==> config.mk <==
export PLATFORM = asap7
export DESIGN_NAME = bfly_scale_round
export DESIGN_NICKNAME = d
export VERILOG_FILES = /design/src/rtl/bfly_scale_round.sv
export SDC_FILE = /design/constraint.sdc
export NUM_CORES = 1
export LEC_CHECK = 0
export ABC_AREA = 1
export BUFFER_PORTS_ARGS = -buffer_cell BUFx4_ASAP7_75t_R
export CORE_ASPECT_RATIO = 0.9
export CORE_MARGIN = 1
export CORE_UTILIZATION = 39
export CORNER = BC
export CTS_CLUSTER_SIZE = 40
export DETAILED_ROUTE_END_ITERATION = 6
export GPL_TIMING_DRIVEN = 0
export PLACE_DENSITY = 0.64
export SLEW_MARGIN = 20
export SYNTH_ARGS = -nofsm -noshare
export SYNTH_HDL_FRONTEND = slang
export SYNTH_SLANG_ARGS = --single-unit
==> constraint.sdc <==
# times in ps, capacitances in fF
create_clock -name clk -period 280 [get_ports clk]
set_input_delay 14 -clock clk [delete_from_list [all_inputs] [get_ports clk]]
set_output_delay 14 -clock clk [all_outputs]
set_load 0.5 [all_outputs]
==> src/rtl/bfly_scale_round.sv <==
// bfly_scale_round: post-adder conditioning for the FFT butterfly.
//   Optional /2 scaling with rounding, saturation of the WIDTH+1-bit sums back
//   to WIDTH bits, frame tagging and per-frame saturation counting.
//   Latency: 2 cycles in_valid -> out_valid; no backpressure, 1 sample/cycle.
//
// Ports:
//   clk, rst_n          clock (rising edge), asynchronous active-low reset
//   in_valid            in_re/in_im carry a sample this cycle
//   in_re, in_im        WIDTH+1-bit signed butterfly sums
//   scale_en            1 = divide by 2 with rounding; sampled at frame start
//   out_valid           output sample valid
//   out_re, out_im      WIDTH-bit signed conditioned sample (held when idle)
//   out_first/out_last  sample index 0 / FRAME_LEN-1 of the frame
//   ovf_cnt             saturated-sample count of the last completed frame
//   ovf_any             sticky: any sample saturated since reset
//
// Build option: define BFLY_CONVERGENT_ROUND_EN to round half-to-even when
// scaling; otherwise scaling rounds half up.

module bfly_scale_round #(
  parameter int WIDTH     = 24,
  parameter int FRAME_LEN = 64,
  parameter int CNT_W     = 16
) (
  input  logic             clk,
  input  logic             rst_n,
  input  logic             in_valid,
  input  logic [WIDTH:0]   in_re,
  input  logic [WIDTH:0]   in_im,
  input  logic             scale_en,
  output logic             out_valid,
  output logic [WIDTH-1:0] out_re,
  output logic [WIDTH-1:0] out_im,
  output logic             out_first,
  output logic             out_last,
  output logic [CNT_W-1:0] ovf_cnt,
  output logic             ovf_any
);

  // Intermediate is one bit wider than the input so x+1 can never wrap.
  localparam int YW    = WIDTH + 2;
  localparam int IDX_W = (FRAME_LEN > 1) ? $clog2(FRAME_LEN) : 1;
  localparam logic [IDX_W-1:0] IDX_LAST = IDX_W'(FRAME_LEN - 1);
  localparam logic [CNT_W-1:0] CNT_MAX  = {CNT_W{1'b1}};

  // Optional halving of one component with the selected rounding mode.
  function automatic logic signed [YW-1:0] scale_half(
    input logic [WIDTH:0] x_in,
    input logic           en
  );
    logic signed [YW-1:0] x;
    logic signed [YW-1:0] xp1;
    x   = signed'({x_in[WIDTH], x_in});
    xp1 = x + YW'(1);
    if (!en) begin
      return x;
    end
`ifdef BFLY_CONVERGENT_ROUND_EN
    // Exact half with an even quotient: truncate instead of rounding up.
    if (x[0] && !x[1]) begin
      return x >>> 1;
    end
`endif
    return xp1 >>> 1;
  endfunction

  // Frame position and the scale decision held for the whole frame.
  logic [IDX_W-1:0] idx;
  logic             frame_scale;
  logic             eff_scale;
  logic             idx_first;
  logic             idx_last;

  // Stage 1 registers.
  logic                  v1;
  logic                  first1;
  logic                  last1;
  logic signed [YW-1:0]  y1_re;
  logic signed [YW-1:0]  y1_im;

  // Stage 2 combinational saturation results.
  logic                  sat_re;
  logic                  sat_im;
  logic [WIDTH-1:0]      clip_re;
  logic [WIDTH-1:0]      clip_im;
  logic                  samp_sat;

  logic [CNT_W-1:0]      run_cnt;
  logic [CNT_W-1:0]      run_next;

  assign idx_first = (idx == '0);
  assign idx_last  = (idx == IDX_LAST);
  // The first sample of a frame uses scale_en directly: frame_scale only
  // becomes valid for the samples that follow it.
  assign eff_scale = idx_first ? scale_en : frame_scale;

  // Index, scale latch and stage 1.
  always_ff @(posedge clk or negedge rst_n) begin
    if (!rst_n) begin
      idx         <= '0;
      frame_scale <= 1'b0;
      v1          <= 1'b0;
      first1      <= 1'b0;
      last1       <= 1'b0;
      y1_re       <= '0;
      y1_im       <= '0;
    end else begin
      v1 <= in_valid;
      if (in_valid) begin
        idx    <= idx_last ? '0 : idx + IDX_W'(1);
        first1 <= idx_first;
        last1  <= idx_last;
        y1_re  <= scale_half(in_re, eff_scale);
        y1_im  <= scale_half(in_im, eff_scale);
        if (idx_first) begin
          frame_scale <= scale_en;
        end
      end else begin
        first1 <= 1'b0;
        last1  <= 1'b0;
      end
    end
  end

  // Saturation: y fits in WIDTH bits iff its top YW-WIDTH+1 bits agree.
  always_comb begin
    sat_re  = (y1_re[YW-1:WIDTH-1] != {(YW-WIDTH+1){y1_re[YW-1]}});
    sat_im  = (y1_im[YW-1:WIDTH-1] != {(YW-WIDTH+1){y1_im[YW-1]}});
    clip_re = y1_re[WIDTH-1:0];
    clip_im = y1_im[WIDTH-1:0];
    if (sat_re) begin
      clip_re = y1_re[YW-1] ? {1'b1, {(WIDTH-1){1'b0}}} : {1'b0, {(WIDTH-1){1'b1}}};
    end
    if (sat_im) begin
      clip_im = y1_im[YW-1] ? {1'b1, {(WIDTH-1){1'b0}}} : {1'b0, {(WIDTH-1){1'b1}}};
    end
  end

  // A sample counts once even if both components clamp.
  assign samp_sat = v1 && (sat_re || sat_im);
  assign run_next = (samp_sat && (run_cnt != CNT_MAX)) ? run_cnt + CNT_W'(1) : run_cnt;

  // Stage 2 and saturation accounting.
  always_ff @(posedge clk or negedge rst_n) begin
    if (!rst_n) begin
      out_valid <= 1'b0;
      out_re    <= '0;
      out_im    <= '0;
      out_first <= 1'b0;
      out_last  <= 1'b0;
      run_cnt   <= '0;
      ovf_cnt   <= '0;
      ovf_any   <= 1'b0;
    end else begin
      out_valid <= v1;
      out_first <= v1 && first1;
      out_last  <= v1 && last1;
      if (v1) begin
        out_re <= clip_re;
        out_im <= clip_im;
        if (last1) begin
          // Publish the count including this final sample, start fresh.
          ovf_cnt <= run_next;
          run_cnt <= '0;
        end else begin
          run_cnt <= run_next;
        end
      end
      if (samp_sat) begin
        ovf_any <= 1'b1;
      end
    end
  end

endmodule

==> asap7_excerpts/config.mk <==
# Excerpt of asap7/config.mk
# The design's config.mk overrides what is set with ?=.
export DONT_USE_CELLS          = *x1p*_ASAP7* *xp*_ASAP7*
export DONT_USE_CELLS          += SDF* ICG*
export MIN_ROUTING_LAYER       ?= M2
export MIN_CLK_ROUTING_LAYER   ?= M4
export MAX_ROUTING_LAYER       ?= M7
==> asap7_excerpts/tech.lef <==
# Excerpt of asap7/lef/asap7_tech_1x_201209.lef
LAYER M1
  TYPE ROUTING ;
  DIRECTION VERTICAL ;
  PITCH 0.036 ;
  WIDTH 0.018 ;
END M1
LAYER M2
  TYPE ROUTING ;
  DIRECTION HORIZONTAL ;
  WIDTH 0.018 ;
  PITCH 0.045 0.036 ;
END M2
LAYER M3
  TYPE ROUTING ;
  DIRECTION VERTICAL ;
  PITCH 0.036 ;
  WIDTH 0.018 ;
END M3
LAYER M4
  TYPE ROUTING ;
  DIRECTION HORIZONTAL ;
  PITCH 0.048 ;
  WIDTH 0.024 ;
END M4
LAYER M5
  TYPE ROUTING ;
  DIRECTION VERTICAL ;
  PITCH 0.048 ;
  WIDTH 0.024 ;
END M5
LAYER M6
  TYPE ROUTING ;
  DIRECTION HORIZONTAL ;
  PITCH 0.064 ;
  WIDTH 0.032 ;
END M6
LAYER M7
  TYPE ROUTING ;
  DIRECTION VERTICAL ;
  PITCH 0.064 ;
  WIDTH 0.032 ;
  TYPE ROUTING ;
  DIRECTION VERTICAL ;
END M7
# Excerpt of asap7/lef/asap7sc7p5t_28_R_1x_220121a.lef
SITE asap7sc7p5t
  CLASS CORE ;
  SIZE 0.054 BY 0.270 ;
END asap7sc7p5t
==> asap7_excerpts/setRC.tcl <==
# Excerpt of asap7/setRC.tcl
# Resistance in kohm and capacitance in fF, per um of wire. Final timing uses extracted values instead.
set_layer_rc -layer M2 -resistance 4.62311E-02 -capacitance 1.84542E-01
set_layer_rc -layer M3 -resistance 3.63251E-02 -capacitance 1.53955E-01
set_layer_rc -layer M4 -resistance 2.03083E-02 -capacitance 1.89434E-01
set_layer_rc -layer M5 -resistance 1.93005E-02 -capacitance 1.71593E-01
set_layer_rc -layer M6 -resistance 1.18619E-02 -capacitance 1.76146E-01
set_layer_rc -layer M7 -resistance 1.25311E-02 -capacitance 1.47030E-01
set_wire_rc -signal -resistance 3.23151E-02 -capacitance 1.73323E-01
set_wire_rc -clock -resistance 5.13971E-02 -capacitance 1.44549E-01
==> asap7_excerpts/cells.lib <==
/* An excerpt, not the whole library; the values are those that the flow read. Cells: for some kinds
   of gate, the type with the most total area after synthesis (run 1). It also covers part of the
   worst setup path after synthesis (run 1). Some of that path's arcs have their delay table, with
   only the index points near the path's slews and loads. Of an arc's conditions, only those that
   set its delay on the path are kept. All files have the units and conditions of the first.
   Everything else is left out. */
/* asap7/lib/NLDM/asap7sc7p5t_AO_RVT_FF_nldm_211120.lib.gz */
library (asap7sc7p5t_AO_RVT_FF_nldm_211120) {
  delay_model : table_lookup;
  capacitive_load_unit (1,ff);
  leakage_power_unit : "1pW";
  time_unit : "1ps";
  voltage_unit : "1V";
  nom_temperature : 0;
  nom_voltage : 0.77;
  operating_conditions (PVT_0P77V_0C) {
    process : 1;
    temperature : 0;
    voltage : 0.77;
  }
  lu_table_template (delay_template_7x7_x1) {
    variable_1 : input_net_transition;
    variable_2 : total_output_net_capacitance;
  }
  cell (AO21x1_ASAP7_75t_R) {
    area : 0.08748;
    pin (Y) {
      direction : output;
      function : "(A1 * A2) + (B)";
      timing () {
        related_pin : "A1";
        timing_sense : positive_unate;
        timing_type : combinational;
        cell_fall (delay_template_7x7_x1) {
          index_1 ("20, 40");
          index_2 ("2.88, 5.76");
          values ( \
            "24.6215, 31.5558", \
            "28.9883, 36.0342" \
          );
        }
      }
    }
    pin (A1) {
      direction : input;
      capacitance : 0.620008;
    }
    pin (A2) {
      direction : input;
      capacitance : 0.634173;
    }
    pin (B) {
      direction : input;
      capacitance : 0.634463;
    }
  }
}
/* asap7/lib/NLDM/asap7sc7p5t_INVBUF_RVT_FF_nldm_220122.lib.gz */
library (asap7sc7p5t_INVBUF_RVT_FF_nldm_211120) {
  lu_table_template (delay_template_7x7_x1) {
    variable_1 : input_net_transition;
    variable_2 : total_output_net_capacitance;
  }
  cell (BUFx4f_ASAP7_75t_R) {
    area : 0.11664;
    pin (Y) {
      direction : output;
      function : "A";
      timing () {
        related_pin : "A";
        timing_sense : positive_unate;
        timing_type : combinational;
        cell_rise (delay_template_7x7_x1) {
          index_1 ("40, 80");
          index_2 ("5.76, 11.52, 23.04");
          values ( \
            "22.4149, 26.6022, 34.4183", \
            "27.1057, 31.3138, 39.1636" \
          );
        }
      }
    }
    pin (A) {
      direction : input;
      capacitance : 1.08995;
    }
  }
  cell (INVx1_ASAP7_75t_R) {
    area : 0.04374;
    leakage_power () {
      value : 32.6162;
    }
    pin (Y) {
      direction : output;
      function : "!A";
    }
    pin (A) {
      direction : input;
      capacitance : 0.683716;
    }
  }
}
/* asap7/lib/NLDM/asap7sc7p5t_OA_RVT_FF_nldm_211120.lib.gz */
library (asap7sc7p5t_OA_RVT_FF_nldm_211120) {
  lu_table_template (delay_template_7x7_x1) {
    variable_1 : input_net_transition;
    variable_2 : total_output_net_capacitance;
  }
  cell (OAI21x1_ASAP7_75t_R) {
    area : 0.11664;
    leakage_power () {
      value : 91.5746;
    }
    pin (Y) {
      direction : output;
      function : "(!A1 * !A2) + (!B)";
    }
    pin (A1) {
      direction : input;
      capacitance : 1.23921;
    }
    pin (A2) {
      direction : input;
      capacitance : 1.07892;
    }
    pin (B) {
      direction : input;
      capacitance : 1.37889;
    }
  }
  cell (OAI22x1_ASAP7_75t_R) {
    area : 0.1458;
    pin (Y) {
      direction : output;
      function : "(!A1 * !A2) + (!B1 * !B2)";
      timing () {
        related_pin : "A2";
        timing_sense : negative_unate;
        timing_type : combinational;
        when : "(!A1 * B1 * !B2)";
        cell_rise (delay_template_7x7_x1) {
          index_1 ("10, 20");
          index_2 ("0.72, 1.44");
          values ( \
            "8.87031, 10.8412", \
            "11.1002, 13.6362" \
          );
        }
      }
    }
    pin (A1) {
      direction : input;
      capacitance : 1.19764;
    }
    pin (A2) {
      direction : input;
      capacitance : 1.33519;
    }
    pin (B1) {
      direction : input;
      capacitance : 1.10439;
    }
    pin (B2) {
      direction : input;
      capacitance : 1.24926;
    }
  }
}
/* asap7/lib/NLDM/asap7sc7p5t_SIMPLE_RVT_FF_nldm_211120.lib.gz */
library (asap7sc7p5t_SIMPLE_RVT_FF_nldm_250407) {
  lu_table_template (delay_template_7x7) {
    variable_1 : input_net_transition;
    variable_2 : total_output_net_capacitance;
  }
  cell (NAND2x1_ASAP7_75t_R) {
    area : 0.08748;
    cell_leakage_power : 73.0228;
    leakage_power () {
      value : 73.0228;
    }
    pin (Y) {
      direction : output;
      function : "(!A) + (!B)";
      timing () {
        related_pin : "A";
        timing_sense : negative_unate;
        timing_type : combinational;
        cell_rise (delay_template_7x7) {
          index_1 ("10, 20, 40");
          index_2 ("0.72, 1.44, 2.88");
          values ( \
            "9.39398, 11.4082, 15.3268", \
            "12.2943, 14.6909, 18.764", \
            "16.4925, 19.5726, 24.8797" \
          );
        }
      }
    }
    pin (A) {
      direction : input;
      capacitance : 1.07898;
    }
    pin (B) {
      direction : input;
      capacitance : 1.08055;
    }
  }
  cell (NAND2x2_ASAP7_75t_R) {
    area : 0.1458;
    pin (Y) {
      direction : output;
      function : "(!A) + (!B)";
      timing () {
        related_pin : "B";
        timing_sense : negative_unate;
        timing_type : combinational;
        cell_rise (delay_template_7x7) {
          index_1 ("20, 40");
          index_2 ("5.76, 11.52");
          values ( \
            "17.418, 25.23", \
            "22.9483, 32.1045" \
          );
        }
      }
    }
    pin (A) {
      direction : input;
      capacitance : 2.09909;
    }
    pin (B) {
      direction : input;
      capacitance : 2.22176;
    }
  }
  cell (NOR2x1_ASAP7_75t_R) {
    area : 0.08748;
    cell_leakage_power : 45.8729;
    leakage_power () {
      value : 45.8729;
    }
    pin (Y) {
      direction : output;
      function : "(!A * !B)";
      timing () {
        related_pin : "B";
        timing_sense : negative_unate;
        timing_type : combinational;
        cell_fall (delay_template_7x7) {
          index_1 ("10, 20, 40");
          index_2 ("0.72, 1.44, 2.88");
          values ( \
            "7.09374, 9.07232, 12.5792", \
            "8.81029, 11.4265, 15.6103", \
            "11.1162, 14.5169, 20.0074" \
          );
        }
      }
    }
    pin (A) {
      direction : input;
      capacitance : 1.08944;
    }
    pin (B) {
      direction : input;
      capacitance : 1.10419;
    }
  }
}
/* asap7/lib/NLDM/asap7sc7p5t_SEQ_RVT_FF_nldm_220123.lib */
library (asap7sc7p5t_SEQ_RVT_FF_nldm_220123) {
  lu_table_template (delay_template_7x7) {
    variable_1 : input_net_transition;
    variable_2 : total_output_net_capacitance;
  }
  cell (DFFASRHQNx1_ASAP7_75t_R) {
    area : 0.37908;
    leakage_power () {
      value : 190.671;
    }
    pin (QN) {
      direction : output;
      function : "IQN";
      timing () {
        related_pin : "CLK";
        timing_sense : non_unate;
        timing_type : rising_edge;
        cell_fall (delay_template_7x7) {
          index_1 ("5, 10");
          index_2 ("2.88, 5.76");
          values ( \
            "46.7566, 56.3899", \
            "48.2945, 57.9249" \
          );
        }
      }
    }
    pin (CLK) {
      direction : input;
      capacitance : 0.503152;
    }
    pin (D) {
      direction : input;
      capacitance : 0.623429;
    }
    pin (RESETN) {
      direction : input;
      capacitance : 0.802909;
    }
    pin (SETN) {
      direction : input;
      capacitance : 1.16446;
    }
    ff (IQN,IQNN) {
      clear : "!SETN";
      clocked_on : "CLK";
      next_state : "!D";
      preset : "!RESETN";
    }
  }
}
; After elaboration in Yosys (flattened, before gate mapping)
; Index checks and enable logic that the tools add are counted.
[totals]
register_bits = 146
in_bits = 54
output_inout_bits = 68
elab_cells = 46
[classes]
n_addsub = 4
eq_ne = 4
muxes = 16
reduce_logical = 7
[ops]
columns = cell, n
row1 = 26-bit two-way mux, 4
row2 = 24-bit two-way mux, 4
row3 = "25-bit by 2-bit adder with 26-bit output, second input constant", 2
row4 = 16-bit two-way mux, 2
row5 = "16-bit by 1-bit adder with 16-bit output, second input constant", 1
row6 = "16-bit inequality test, second input constant", 1
row7 = "6-bit by 1-bit adder with 6-bit output, second input constant", 1
row8 = "6-bit equality test, second input constant", 1
row9 = 6-bit logical NOT, 1
row10 = 6-bit two-way mux, 1
row11 = 1-bit two-way mux, 5
row12 = 1-bit logical AND, 4
row13 = 2-bit inequality test, 2
row14 = 2-bit AND reduction, 1
row15 = 1-bit logical OR, 1

; Logic depth before layout (Yosys ltp)
; Gate-level depths: netlist (run 1).
[logic_depth]
depth_word = 6
mapped_depth = 10
ltp_nobuf = 9

; Least setup slack after synthesis (run 1)
; Ideal clock, no wire load.
[synth_timing]
kind = reg2reg
startpoint = reg idx[0]
endpoint = reg y1_re[1]
setup_ps = 15.7
arrival_ps = 187.5
t_required_ps = 264.3
path_slack_ps = 76.8
path_stages_with_launch = 8
n_path_buf = 1
period_less_slack_ps = 203.2
cell_sequence = DFFASRHQNx1 NAND2x1 NOR2x1 AO21x1 NAND2x2 BUFx4f NOR2x1 OAI22x1
[synth_between]
elab_chain_cells = 5
[synth_rtl]
columns = element, line
row1 = from (decl), 68  ; logic [IDX_W-1:0] idx;
row2 = from (signal assigned), 110  ; idx <= idx_last ? '0 : idx + IDX_W'(1);
row3 = 6-bit logical NOT, 91  ; assign idx_first = (idx == '0);
row4 = 1-bit two-way mux, --
row5 = 1-bit two-way mux, 55  ; if (!en) begin
row6 = 1-bit two-way mux, 109  ; if (in_valid) begin
row7 = 26-bit two-way mux, 64  ; return xp1 >>> 1;
row8 = to (signal assigned), 113  ; y1_re <= scale_half(in_re, eff_scale);
row9 = to (decl), 78  ; logic signed [YW-1:0] y1_re;
; No other way between the ends. The select of a mux whose other input is x is not followed.
; A chain may end at the register's enable or synchronous reset.

; Final worst setup path (run 1)
[layout_timing]
startpoint = reg idx[0]
endpoint = reg y1_im[4]
[layout_between]
elab_chain_cells = 5
[layout_rtl]
columns = element, line
row1 = 6-bit logical NOT, 91
row2 = 1-bit two-way mux, --
row3 = 1-bit two-way mux, 55
row4 = 1-bit two-way mux, 109
row5 = 26-bit two-way mux, 64
row6 = to (signal assigned), 114  ; y1_im <= scale_half(in_im, eff_scale);
row7 = to (decl), 79  ; logic signed [YW-1:0] y1_im;
; No other way between the ends. The select of a mux whose other input is x is not followed.

; Use of the excerpt's cells after synthesis (run 1)
[synth_cell_usage]
columns = lib_cell, n, total_area_um2
row1 = DFFASRHQNx1, 144, 54.588
row2 = NAND2x1, 159, 13.909
row3 = OAI21x1, 114, 13.297
row4 = NOR2x1, 130, 11.372
row5 = INVx1, 178, 7.786
row6 = AO21x1, 77, 6.736
row7 = OAI22x1, 5, 0.729
row8 = NAND2x2, 4, 0.583
row9 = BUFx4f, 3, 0.350
row10 = other types (18), 240, 27.717
row11 = total, 1054, 137.067

; Slew, load and delay along the worst setup path after synthesis (run 1)
; Ideal clock, no wire load.
[synth_path_start]
kind = reg2reg
launch_clk_at_ps = 0.0
[synth_arcs]
columns = lib_cell, pins, edges, in_slew_ps, fanout, load_cap_fF, arc_delay_ps
row1 = DFFASRHQNx1, CLK->QN, rise->fall, 0.0, 3, 3.22, 46.3
row2 = NAND2x1, A->Y, fall->rise, 28.4, 2, 1.74, 17.7
row3 = NOR2x1, A->Y, rise->fall, 20.1, 5, 4.72, 21.3
row4 = AO21x1, A1->Y, fall->fall, 29.1, 3, 4.40, 30.3
row5 = NAND2x2, B->Y, fall->rise, 24.7, 9, 10.69, 25.7
row6 = BUFx4f, A->Y, rise->rise, 40.2, 10, 10.83, 26.1
row7 = NOR2x1, B->Y, rise->fall, 20.0, 1, 1.33, 11.0
row8 = OAI22x1, A2->Y, fall->rise, 12.1, 1, 0.62, 9.1
[synth_capture]
arrival_ps = 187.5
t_required_ps = 264.3
path_slack_ps = 76.8

==> reports/summary.txt, run 1 <==
status: finished clean
multi-input logic area: 70.7 um^2
Final Max Tran Viols: 0
largest net degree at the start of global routing: 56
placed inst area: 160 um^2
Filler Cell Count: 1908
Post-Syn Instances: 1054
Starting Density: 39.6%
Worst EP required: 330 ps
commonest non-fill, non-tap cells in the layout: BUFx2, INVx1, NAND2x1, DFFASRHQNx1, TIEHIx1
synth-to-layout area growth: 28.7%
Comb pwr share: 42.7%
Post-Route Skew: 4.20 ps
Reg area: 54.6 um^2
ANT cells: 0
sequential power share: 32.6%
RSZ-0062 raised after global routing: false
Core Rows: 65
CP max FO: 10
Detail Route Antenna Nets: 0
die area: 431 um^2
fraction of layout cells with a size suffix above 1: 29.9%
leak pwr: 86.6 nW
Hold Crit Class: in2reg
Avg Cell Area, Syn: 0.130 um^2
CTS buffer count: 17
vias per inst: 6.30
WP data arrival: 302 ps
CORE AREA: 346 um^2
PwrDens: 17700 mW/mm^2
Peak Freq: 3970 MHz
sw power: 1.15 mW
worst-skew pair later-pin latency: 64 ps
final worst path period share: 90.0%
H-tree Lvls: 4
gr ovfl total: 0
Ys Warns: 1
first-pass GRT wire length: 4960 um
switching share of power: 36.7%
CP Capture Type: register
mapped cell area: 137 um^2
commonest non-fill, non-tap cell in the layout: BUFx2
router iterations before antenna repair: 3
Port Buffer Count: 120
clock share of power: 24.7%
DRT Wirelength: 3130 um
Synth cell types: 27
wl on M2: 1280 um
routed wl M4: 229 um
final setup fails: 0
Rel. slew slack: 45.9%
Int Pwr: 1.97 mW
Worst Max-Slew Pin Slew: 173 ps
Synth Register Bits: 144
post-synthesis sequential area ratio: 39.8%
IO Pins: 122
CP startpoint kind: register
final hold vios: 0
Die W: 21.8 um
WL/cell: 1.91 um
Global Route Usage Sum: 9.07%
Vias: 10300
Power Total: 3.12 mW
setup TNS: 0 ps
maxcap violations: 0
maximum vdd drop: 0.00540 V
Root Driver: BUFx4
crit path time final: 252 ps
post-detail-place hpwl: 2420 um
fin area: 176 um^2
vias in the first global route: 9596
M3 WL post-DR: 1540 um
WS Path Type: reg2reg
CTS clk-pin slew, worst paths: 15 ps
DR iter-0 viols: 186
clk sinks: 144
Final #Nets: 1548
# DRC: 0
CTS tree: done
DIE HEIGHT: 19.8 um
Placer Congestion: 0.577
Longest Clk Path Bufs: 2
## critical path, stage by stage, from the launching register on
cell and delay, ps:
DFFASRHQNx1 51, NAND2x1 19, NOR2x1 23, AO21x1 32
NAND2x2 31, BUFx4f 28, OAI21x1 9, BUFx2 17
OAI22x1 8, BUFx2 16
## worst paths after layout
kind	from	end	slack, ps	depth (start not counted)
min	in_re[22]	y1_re[21]	1	6
max reg2reg	idx[0]	y1_im[4]	28	9
min in group asynchronous	rst_n	out_im[9]	2	5
max	idx[0]	y1_im[4]	28	9
min reg2reg	first1	out_first	36	1
max in group asynchronous	rst_n	run_cnt[11]	204	5
## power groups by stage
stage	sequential [mW]	clock, mW	combinational (mW)
floorplan	1.02	0	0.886
global placement	1.03	0	1.22
detailed placement	1.03	0	1.23
CTS	1.02	0.777	1.34
global route	1.03	0.801	1.40
finish	1.02	0.771	1.33
## logic make-up (layout without fill, tap and decap cells)
group	Yosys count	after routing	synth area share, %
AO/OA/AOI/OAI	302	302	24.3
XOR/XNOR	34	34	3.98
buffers and inverters	229	539	8.59
flip-flops	144	144	39.8
other	1	144	0.0319
AND/OR/NAND/NOR	344	344	23.3
## registers in the layout, indices dropped and copies added, names as in the netlist
signal	cells
y1_im	25
y1_re	25
out_im	24
out_re	24
ovf_cnt	16
run_cnt	16
idx	6
first1	1
frame_scale	1
last1	1
out_first	1
out_last	1
out_valid	1
ovf_any	1
v1	1
## what timing repair did
action                                 in CTS  in global routing
setup buffers                               0                  0
hold buffers                              156                  0
endpoints found under the hold margin      92                  0
gates resized for setup                     0                  0
## metal layers
metal	part of all wire [%]	global-route usage [%]	vias to the layer above
M1	-	-	4041
M2	41	22.0	5699
M3	49	18.2	482
M4	7.3	2.05	92
M5	2.7	1.93	0
M6	0	0	0
M7	0	0	-
## Yosys cell counts
library cell	count	share of area [%]
BUFx3	7	0.45
XNOR2x2	6	0.70
AND4x1	1	0.074
DFFASRHQNx1	144	40
AOI21x1	52	4.4
NAND3x1	18	2.1
NAND2x2	4	0.43
AO21x1	77	4.9
XOR2x2	28	3.3
BUFx4f	3	0.26
BUFx5	1	0.085
INVx1	178	5.7
NAND2x1	159	10
NOR2x2	4	0.43
OR2x2	7	0.45
INVx2	1	0.043
BUFx2	38	2.0
TIEHIx1	1	0.032
NOR2x1	130	8.3
NOR3x1	1	0.12
AND2x2	17	1.1
OAI22x1	5	0.53
INVx4	1	0.064
OA21x2	23	1.7
AO22x1	31	3.0
AND3x1	3	0.19
OAI21x1	114	9.7
## stage by stage
step / std cells / hold slack, ps / util [%] / setup WS, ps
4_1_cts: 1637 / 0.0848 / 51.0 / 30.5
6_report: 1637 / 1.37 / 51.0 / 27.9
3_3_place_gp: 1447 / 22.9 / 46.1 / 59.5
3_5_place_dp: 1449 / 22.7 / 46.3 / 57.5
5_1_grt: 1637 / 0.490 / 51.0 / 22.4
2_1_floorplan: 1197 / -2.90 / - / 76.8
## final cells by class
| class | instances | area share, % |
|---|---|---|
| buffer | 49 | 2.18 |
| clock buffer | 22 | 2.35 |
| clock inverter | 10 | 0.521 |
| inverter | 180 | 4.50 |
| multi-input combinational | 680 | 40.0 |
| sequential | 144 | 30.9 |
| tap | 130 | 2.15 |
| tie | 144 | 3.57 |
| timing repair buffer | 278 | 13.7 |
Power figures use the tool's default switching activity.
==> run 2: changes to the inputs <==
CELL_PAD_IN_SITES_DETAIL_PLACEMENT = 1   (was not set)
CELL_PAD_IN_SITES_GLOBAL_PLACEMENT = 1   (was not set)
PLACE_DENSITY = 0.75   (was 0.64)
==> run 2 against run 1 <==
Compared with the run above:
- routed wire length up 9.1%
- count of clock-buffer cells in the layout stayed put
- clock skew about the same
- critical endpoint is now y1_im[3]
- global-route usage increased by 0.82 points
- critical path depth is the same
- largest power group unchanged
- register-to-register slack lost 5 ps
- sequential power hardly changed
==> reports/summary.txt, run 2 (synthesized netlist as in run 1, its figures left out) <==
commonest non-fill, non-tap cell in the layout: BUFx2
RSZ-0062 raised after global routing: false
Worst Max-Slew Pin Slew: 142 ps (-31.6 ps)
IO Pins: 122 (unchanged)
Int Pwr: 1.98 mW (+0.34%)
H-tree Lvls: 4 (unchanged)
final worst path period share: 91.9% (+1.8 points)
CTS tree: done
Global Route Usage Sum: 9.89% (+0.82 points)
Hold Crit Class: in2async
final setup fails: 0 (unchanged)
DRT Wirelength: 3410 um (+9.1%)
CP startpoint kind: register
Crit Reg-Reg Endpoint: y1_im[3]
worst-skew pair later-pin latency: 64 ps (about the same)
Port Buffer Count: 120 (unchanged)
post-detail-place hpwl: 2580 um (+6.6%)
crit path time final: 257 ps (+5.14 ps)
vias in the first global route: 10300 (+7.0%)
status: finished clean
DP Worst Slack: 54.9 ps (-2.58 ps)
Final Max Tran Viols: 0 (unchanged)
PostCTS Resize Cnt: 0 (unchanged)
CORE AREA: 346 um^2 (unchanged)
final hold vios: 0 (unchanged)
CP Capture Type: register
die area: 431 um^2 (unchanged)
Vias: 10600 (+2.4%)
setup TNS: 0 ps (unchanged)
router iterations before antenna repair: 3 (unchanged)
maxcap violations: 0 (unchanged)
Hold-fix buffers, CTS: 154 (-1.3%)
DIE HEIGHT: 19.8 um (unchanged)
commonest non-fill, non-tap cells in the layout: BUFx2, INVx1, NAND2x1, DFFASRHQNx1, TIEHIx1
clk sinks: 144 (unchanged)
vias per inst: 6.46 (+2.5%)
FF-to-FF Start: idx[0]
Post-Route Skew: 4.20 ps (+0.00432 ps)
sequential power share: 32.4% (-0.2 points)
Worst EP required: 328 ps (-2 ps)
largest net degree at the start of global routing: 62 (+11%)
Starting Density: 39.6% (unchanged)
Longest Clk Path Bufs: 2 (unchanged)
Worst R2R Path Depth: 9 (unchanged)
clock share of power: 24.8% (about the same)
Die W: 21.8 um (unchanged)
Setup Buffers After CTS: 0 (unchanged)
CTS buffer count: 17 (unchanged)
CTS clk-pin slew, worst paths: 13 ps (-2 ps)
switching share of power: 37.0% (+0.29 points)
ANT cells: 0 (unchanged)
fraction of layout cells with a size suffix above 1: 29.8% (-0.093 points)
CP max FO: 10 (unchanged)
r2r setup slk: 23 ps (-5 ps)
sw power: 1.16 mW (+1.6%)
crit path capture: y1_im[3]
Final #Nets: 1546 (-0.13%)
Core Rows: 65 (unchanged)
# DRC: 0 (unchanged)
gr ovfl total: 0 (unchanged)
Peak Freq: 3890 MHz (-2.0%)
Root Driver: BUFx4
maximum vdd drop: 0.00515 V (-4.8%)
DR iter-0 viols: 166 (-11%)
first-pass GRT wire length: 5390 um (+8.6%)
Comb pwr share: 42.8% (about the same)
WS Path Type: reg2reg
worst setup margin: 22.8 ps (-5.14 ps)
WP data arrival: 305 ps (+4 ps)
Detail Route Antenna Nets: 0 (unchanged)
PwrDens: 17800 mW/mm^2 (+0.87%)
synth-to-layout area growth: 28.7% (about the same)
Regs by FF count: y1_im: 25 flops, y1_re: 25 flops
leak pwr: 86.6 nW (about the same)
WL/cell: 2.09 um (+9.2%)
Critical path origin: idx[0]
Filler Cell Count: 2498 (+31%)
Rel. slew slack: 55.8% (+9.9 points)
Placer Congestion: 0.551 (-4.5%)
==> run 2: changes by cell type in the layout (fill, tap and decap cells not counted), sizes merged <==
cell	change
BUF	-2
==> run 2: worst max-delay path, stage by stage, from the launching register on <==
cell and delay (ps):
DFFASRHQNx1 51, NAND2x1 19, NOR2x1 23, AO21x1 32
NAND2x2 31, BUFx4f 29, OAI21x1 9, BUFx2 17
OAI22x1 9, BUFx2 16
==> run 2: cell type report <==
| class | instances | area [um^2] | area share, % |
|---|---|---|---|
| Tap cell | 130 | 3.79 | 2.15 |
| Tie cell | 144 | 6.30 | 3.57 |
| Buffer | 49 | 3.85 | 2.18 |
| Clock buffer | 22 | 4.21 | 2.39 |
| Clock inverter | 10 | 0.904 | 0.513 |
| Timing Repair Buffer | 276 | 24.1 | 13.7 |
| Sequential cell | 144 | 54.6 | 31.0 |
| Multi-Input combinational cell | 680 | 70.7 | 40.1 |
| Inverter | 180 | 7.93 | 4.50 |
==> run 2: per-stage QoR <==
stage / hold slack [ps] / utilization (%) / instance area (um^2) / total power [mW] / cells
2_1_floorplan: -2.90 / - / 143 / 1.91 / 1197
3_3_place_gp: 21.4 / 46.1 / 159 / 2.26 / 1447
3_5_place_dp: 21.4 / 46.3 / 160 / 2.27 / 1449
4_1_cts: 0.527 / 51.0 / 176 / 3.15 / 1635
5_1_grt: 0.348 / 51.0 / 176 / 3.25 / 1635
6_report: 1.77 / 51.0 / 176 / 3.15 / 1635
==> run 2: how the worst min path moves through the flow <==
stage                    from   endpoint  slack (ps)  depth (start not counted)
finish                  rst_n   y1_im[7]           2                          5
floorplan               rst_n     first1          -3                          0
detailed placement   in_valid         v1          21                          1
global placement     in_valid         v1          21                          1
CTS                 in_re[17]  y1_re[16]         0.5                          6
global route        in_re[23]  y1_re[22]         0.3                          6
==> run 2: per-layer routing <==
metal | GRT usage [%] | wire length (um) | vias up
M1 | - | - | 4037
M2 | 22.7 | 1340 | 5931
M3 | 20.7 | 1740 | 486
M4 | 2.11 | 239 | 103
M5 | 2.50 | 98 | 0
M6 | 0 | 0 | 0
M7 | 0 | 0 | -
==> run 2: power groups by stage <==
stage,clock (mW),sequential (mW),combinational (mW)
2_1_floorplan,0,1.02,0.886
3_3_place_gp,0,1.03,1.22
3_5_place_dp,0,1.03,1.24
4_1_cts,0.784,1.02,1.34
5_1_grt,0.812,1.03,1.41
6_report,0.781,1.02,1.35
==> run 3: changes to the inputs <==
ABC_AREA = not set   (was 1)
==> run 3 against run 2 <==
Compared with the run above:
- design area is 8.1% lower
- total power decreased by 0.45%
- highest routed layer unchanged
- global-route usage fell by 0.072 points
- clock power down 4.5%
- area after synthesis shrank 8.5%
- sequential share of layout area is 2.7 points higher
- fmax down 2.5%
- via count shrank 5.7%
- worst hold slack improved by 2.7 ps
==> reports/summary.txt, run 3 <==
status: finished clean
worst-skew pair later-pin latency: 65 ps (about the same)
final worst path period share: 94.2% (+2.3 points)
Util after Layout: 51.4% (+0.41 points)
Final Max Tran Viols: 0 (unchanged)
post-synthesis sequential area ratio: 43.5% (+3.7 points)
crit path time final: 264 ps (+6.57 ps)
final setup fails: 0 (unchanged)
Worst EP required: 329 ps (about the same)
fin area: 162 um^2 (-8.1%)
CTS tree: done
Global Route Usage Sum: 9.81% (-0.072 points)
CTS buffer count: 17 (unchanged)
DP Worst Slack: 38.8 ps (-16.1 ps)
DRT Wirelength: 3220 um (-5.8%)
Power Total: 3.13 mW (-0.45%)
router iterations before antenna repair: 4 (+1)
vias per inst: 6.98 (+8.1%)
Synth Register Bits: 144 (unchanged)
PwrDens: 19300 mW/mm^2 (+8.3%)
IO Pins: 122 (unchanged)
RSZ-0062 raised after global routing: false
die area: 397 um^2 (-7.7%)
Detail Route Antenna Nets: 0 (unchanged)
Post-Syn Instances: 880 (-17%)
most common library cells after synthesis: DFFASRHQNx1, INVx1, AO21x1
PostCTS Resize Cnt: 0 (unchanged)
post-detail-place hpwl: 2290 um (-11%)
fraction of layout cells with a size suffix above 1: 38.8% (+9.0 points)
Post-Route Skew: 4.92 ps (+0.720 ps)
Final #Nets: 1343 (-13%)
placed inst area: 148 um^2 (-7.4%)
H-tree Lvls: 4 (unchanged)
DR iter-0 viols: 228 (+37%)
Peak Freq: 3790 MHz (-2.5%)
Placer Congestion: 0.603 (+9.5%)
dominant cell by count in the synthesized netlist: DFFASRHQNx1
final hold vios: 0 (unchanged)
setup TNS: 0 ps (unchanged)
synth-to-layout area growth: 29.3%
largest net degree at the start of global routing: 61 (-1.6%)
Worst Max-Slew Pin Slew: 205 ps (+63.6 ps)
commonest non-fill, non-tap cells in the layout: BUFx2, DFFASRHQNx1, TIEHIx1, INVx1, BUFx4
top cell type's share of synthesized area: 43.5% (+3.7 points)
Root Driver: BUFx4
mapped cell area: 125 um^2 (-8.5%)
Setup Buffers After CTS: 0 (unchanged)
Vias: 9952 (-5.7%)
ANT cells: 0 (unchanged)
Core Rows: 62 (-4.6%)
# DRC: 0 (unchanged)
WS Path Type: reg2reg
WL/cell: 2.26 um (+8.0%)
CORE AREA: 315 um^2 (-8.8%)
CP Capture Type: register
first-pass GRT wire length: 4950 um (-8.2%)
async set-or-reset flop fraction in the synthesized netlist: 100% (unchanged)
Die W: 20.9 um (-4.0%)
clk sinks: 144 (unchanged)
Longest Clk Path Bufs: 2 (unchanged)
Rel. slew slack: 35.9% (-20 points)
CTS clk-pin slew, worst paths: 12 ps (about the same)
Synth cell types: 42 (+56%)
r2r setup slk: 16 ps (-7 ps)
maxcap violations: 0 (unchanged)
worst setup margin: 16.2 ps (-6.57 ps)
Hold Crit Class: in2reg
maximum vdd drop: 0.00559 V (+8.6%)
gr ovfl total: 0 (unchanged)
DIE HEIGHT: 19.0 um (-3.9%)
CP max FO: 10 (unchanged)
Ys Warns: 1 (unchanged)
Port Buffer Count: 120 (unchanged)
Starting Density: 39.7% (+0.12 points)
top_reg_cell synth: DFFASRHQNx1
commonest non-fill, non-tap cell in the layout: BUFx2
CP startpoint kind: register
Synth area leader: DFFASRHQNx1
leak pwr: 82.8 nW (-4.5%)
WP data arrival: 313 ps (+7 ps)
Avg Cell Area, Syn: 0.142 um^2 (+9.6%)
top post-synthesis cells by area: DFFASRHQNx1, AO21x1, INVx1
Regs by FF count: y1_im: 25 flops, y1_re: 25 flops
vias in the first global route: 9380 (-8.7%)
==> run 3: cell types whose count changed after synthesis, moves of 42 or more <==
| cell | before | now |
|---|---|---|
| AND3x1 | 3 | 47 |
| NAND2x1 | 159 | 23 |
| AOI21x1 | 52 | 10 |
| INVx1 | 178 | 133 |
| NOR2x1 | 130 | 45 |
| OAI21x1 | 114 | 21 |
==> run 3: path summary, 6_finish.rpt <==
path	from	to	cells past startpoint
min in group asynchronous	rst_n	y1_re[2]	6
min reg2reg	first1	out_first	1
max	idx[0]	y1_re[11]	8
min	in_im[3]	y1_im[3]	4
max in group asynchronous	rst_n	out_im[10]	5
max reg2reg	idx[0]	y1_re[11]	8
==> run 3: area by class of cell <==
| type | instances | area (um^2) |
|---|---|---|
| buffer | 55 | 4.32 |
| clock buffer | 18 | 3.60 |
| clock inverter | 14 | 1.28 |
| fill | 2181 | 153 |
| inverter | 133 | 5.82 |
| multi-input combinational | 547 | 60.6 |
| sequential | 144 | 54.6 |
| tap | 124 | 3.62 |
| tie | 144 | 6.30 |
| timing repair buffer | 247 | 22.0 |
==> run 3: cells by family after synthesis <==
logic type	after synthesis	share of synthesized area (%)
flip-flops	144	43.5
AND/OR/NAND/NOR	230	17.0
adder cells (fa/ha/maj)	31	3.24
buffers and inverters	188	8.08
XOR/XNOR	42	5.40
other	1	0.0349
AO/OA/AOI/OAI	244	22.7
==> run 3: routing by layer <==
| layer | GRT usage, % | vias up | wire length (um) |
|---|---|---|---|
| M6 | 0 | 0 | 0 |
| M2 | 23.4 | 5625 | 1300 |
| M1 | - | 3704 | - |
| M3 | 19.7 | 536 | 1580 |
| M7 | 0 | - | 0 |
| M4 | 2.71 | 87 | 257 |
| M5 | 2.17 | 0 | 85 |
==> run 3: critical path, cell delays in order, from the launching register on <==
cell         delay (ps)
DFFASRHQNx1          53
AND4x2               38
AOI21x1              27
BUFx3                32
OA21x2               28
OA211x2              29
BUFx2                14
AOI211x1              9
BUFx2                15
==> run 3: repair_timing <==
action | CTS | global route
hold buffers | 122 | 3
endpoints found under the hold margin | 91 | 3
endpoints found under the setup margin | 0 | 0
==> run 3: where the power goes <==
| part | internal [mW] | total (mW) | switching [mW] |
|---|---|---|---|
| combinational | 0.703 | 1.29 | 0.590 |
| clock | 0.395 | 0.746 | 0.352 |
| sequential | 0.956 | 1.09 | 0.137 |
==> run 3: metrics by stage <==
step / hold WS, ps / std cells
global route: 1.00 / 1426
floorplan: -2.90 / 1023
CTS: 0.238 / 1423
finish: 4.43 / 1426
detailed placement: 21.9 / 1269
global placement: 21.8 / 1267
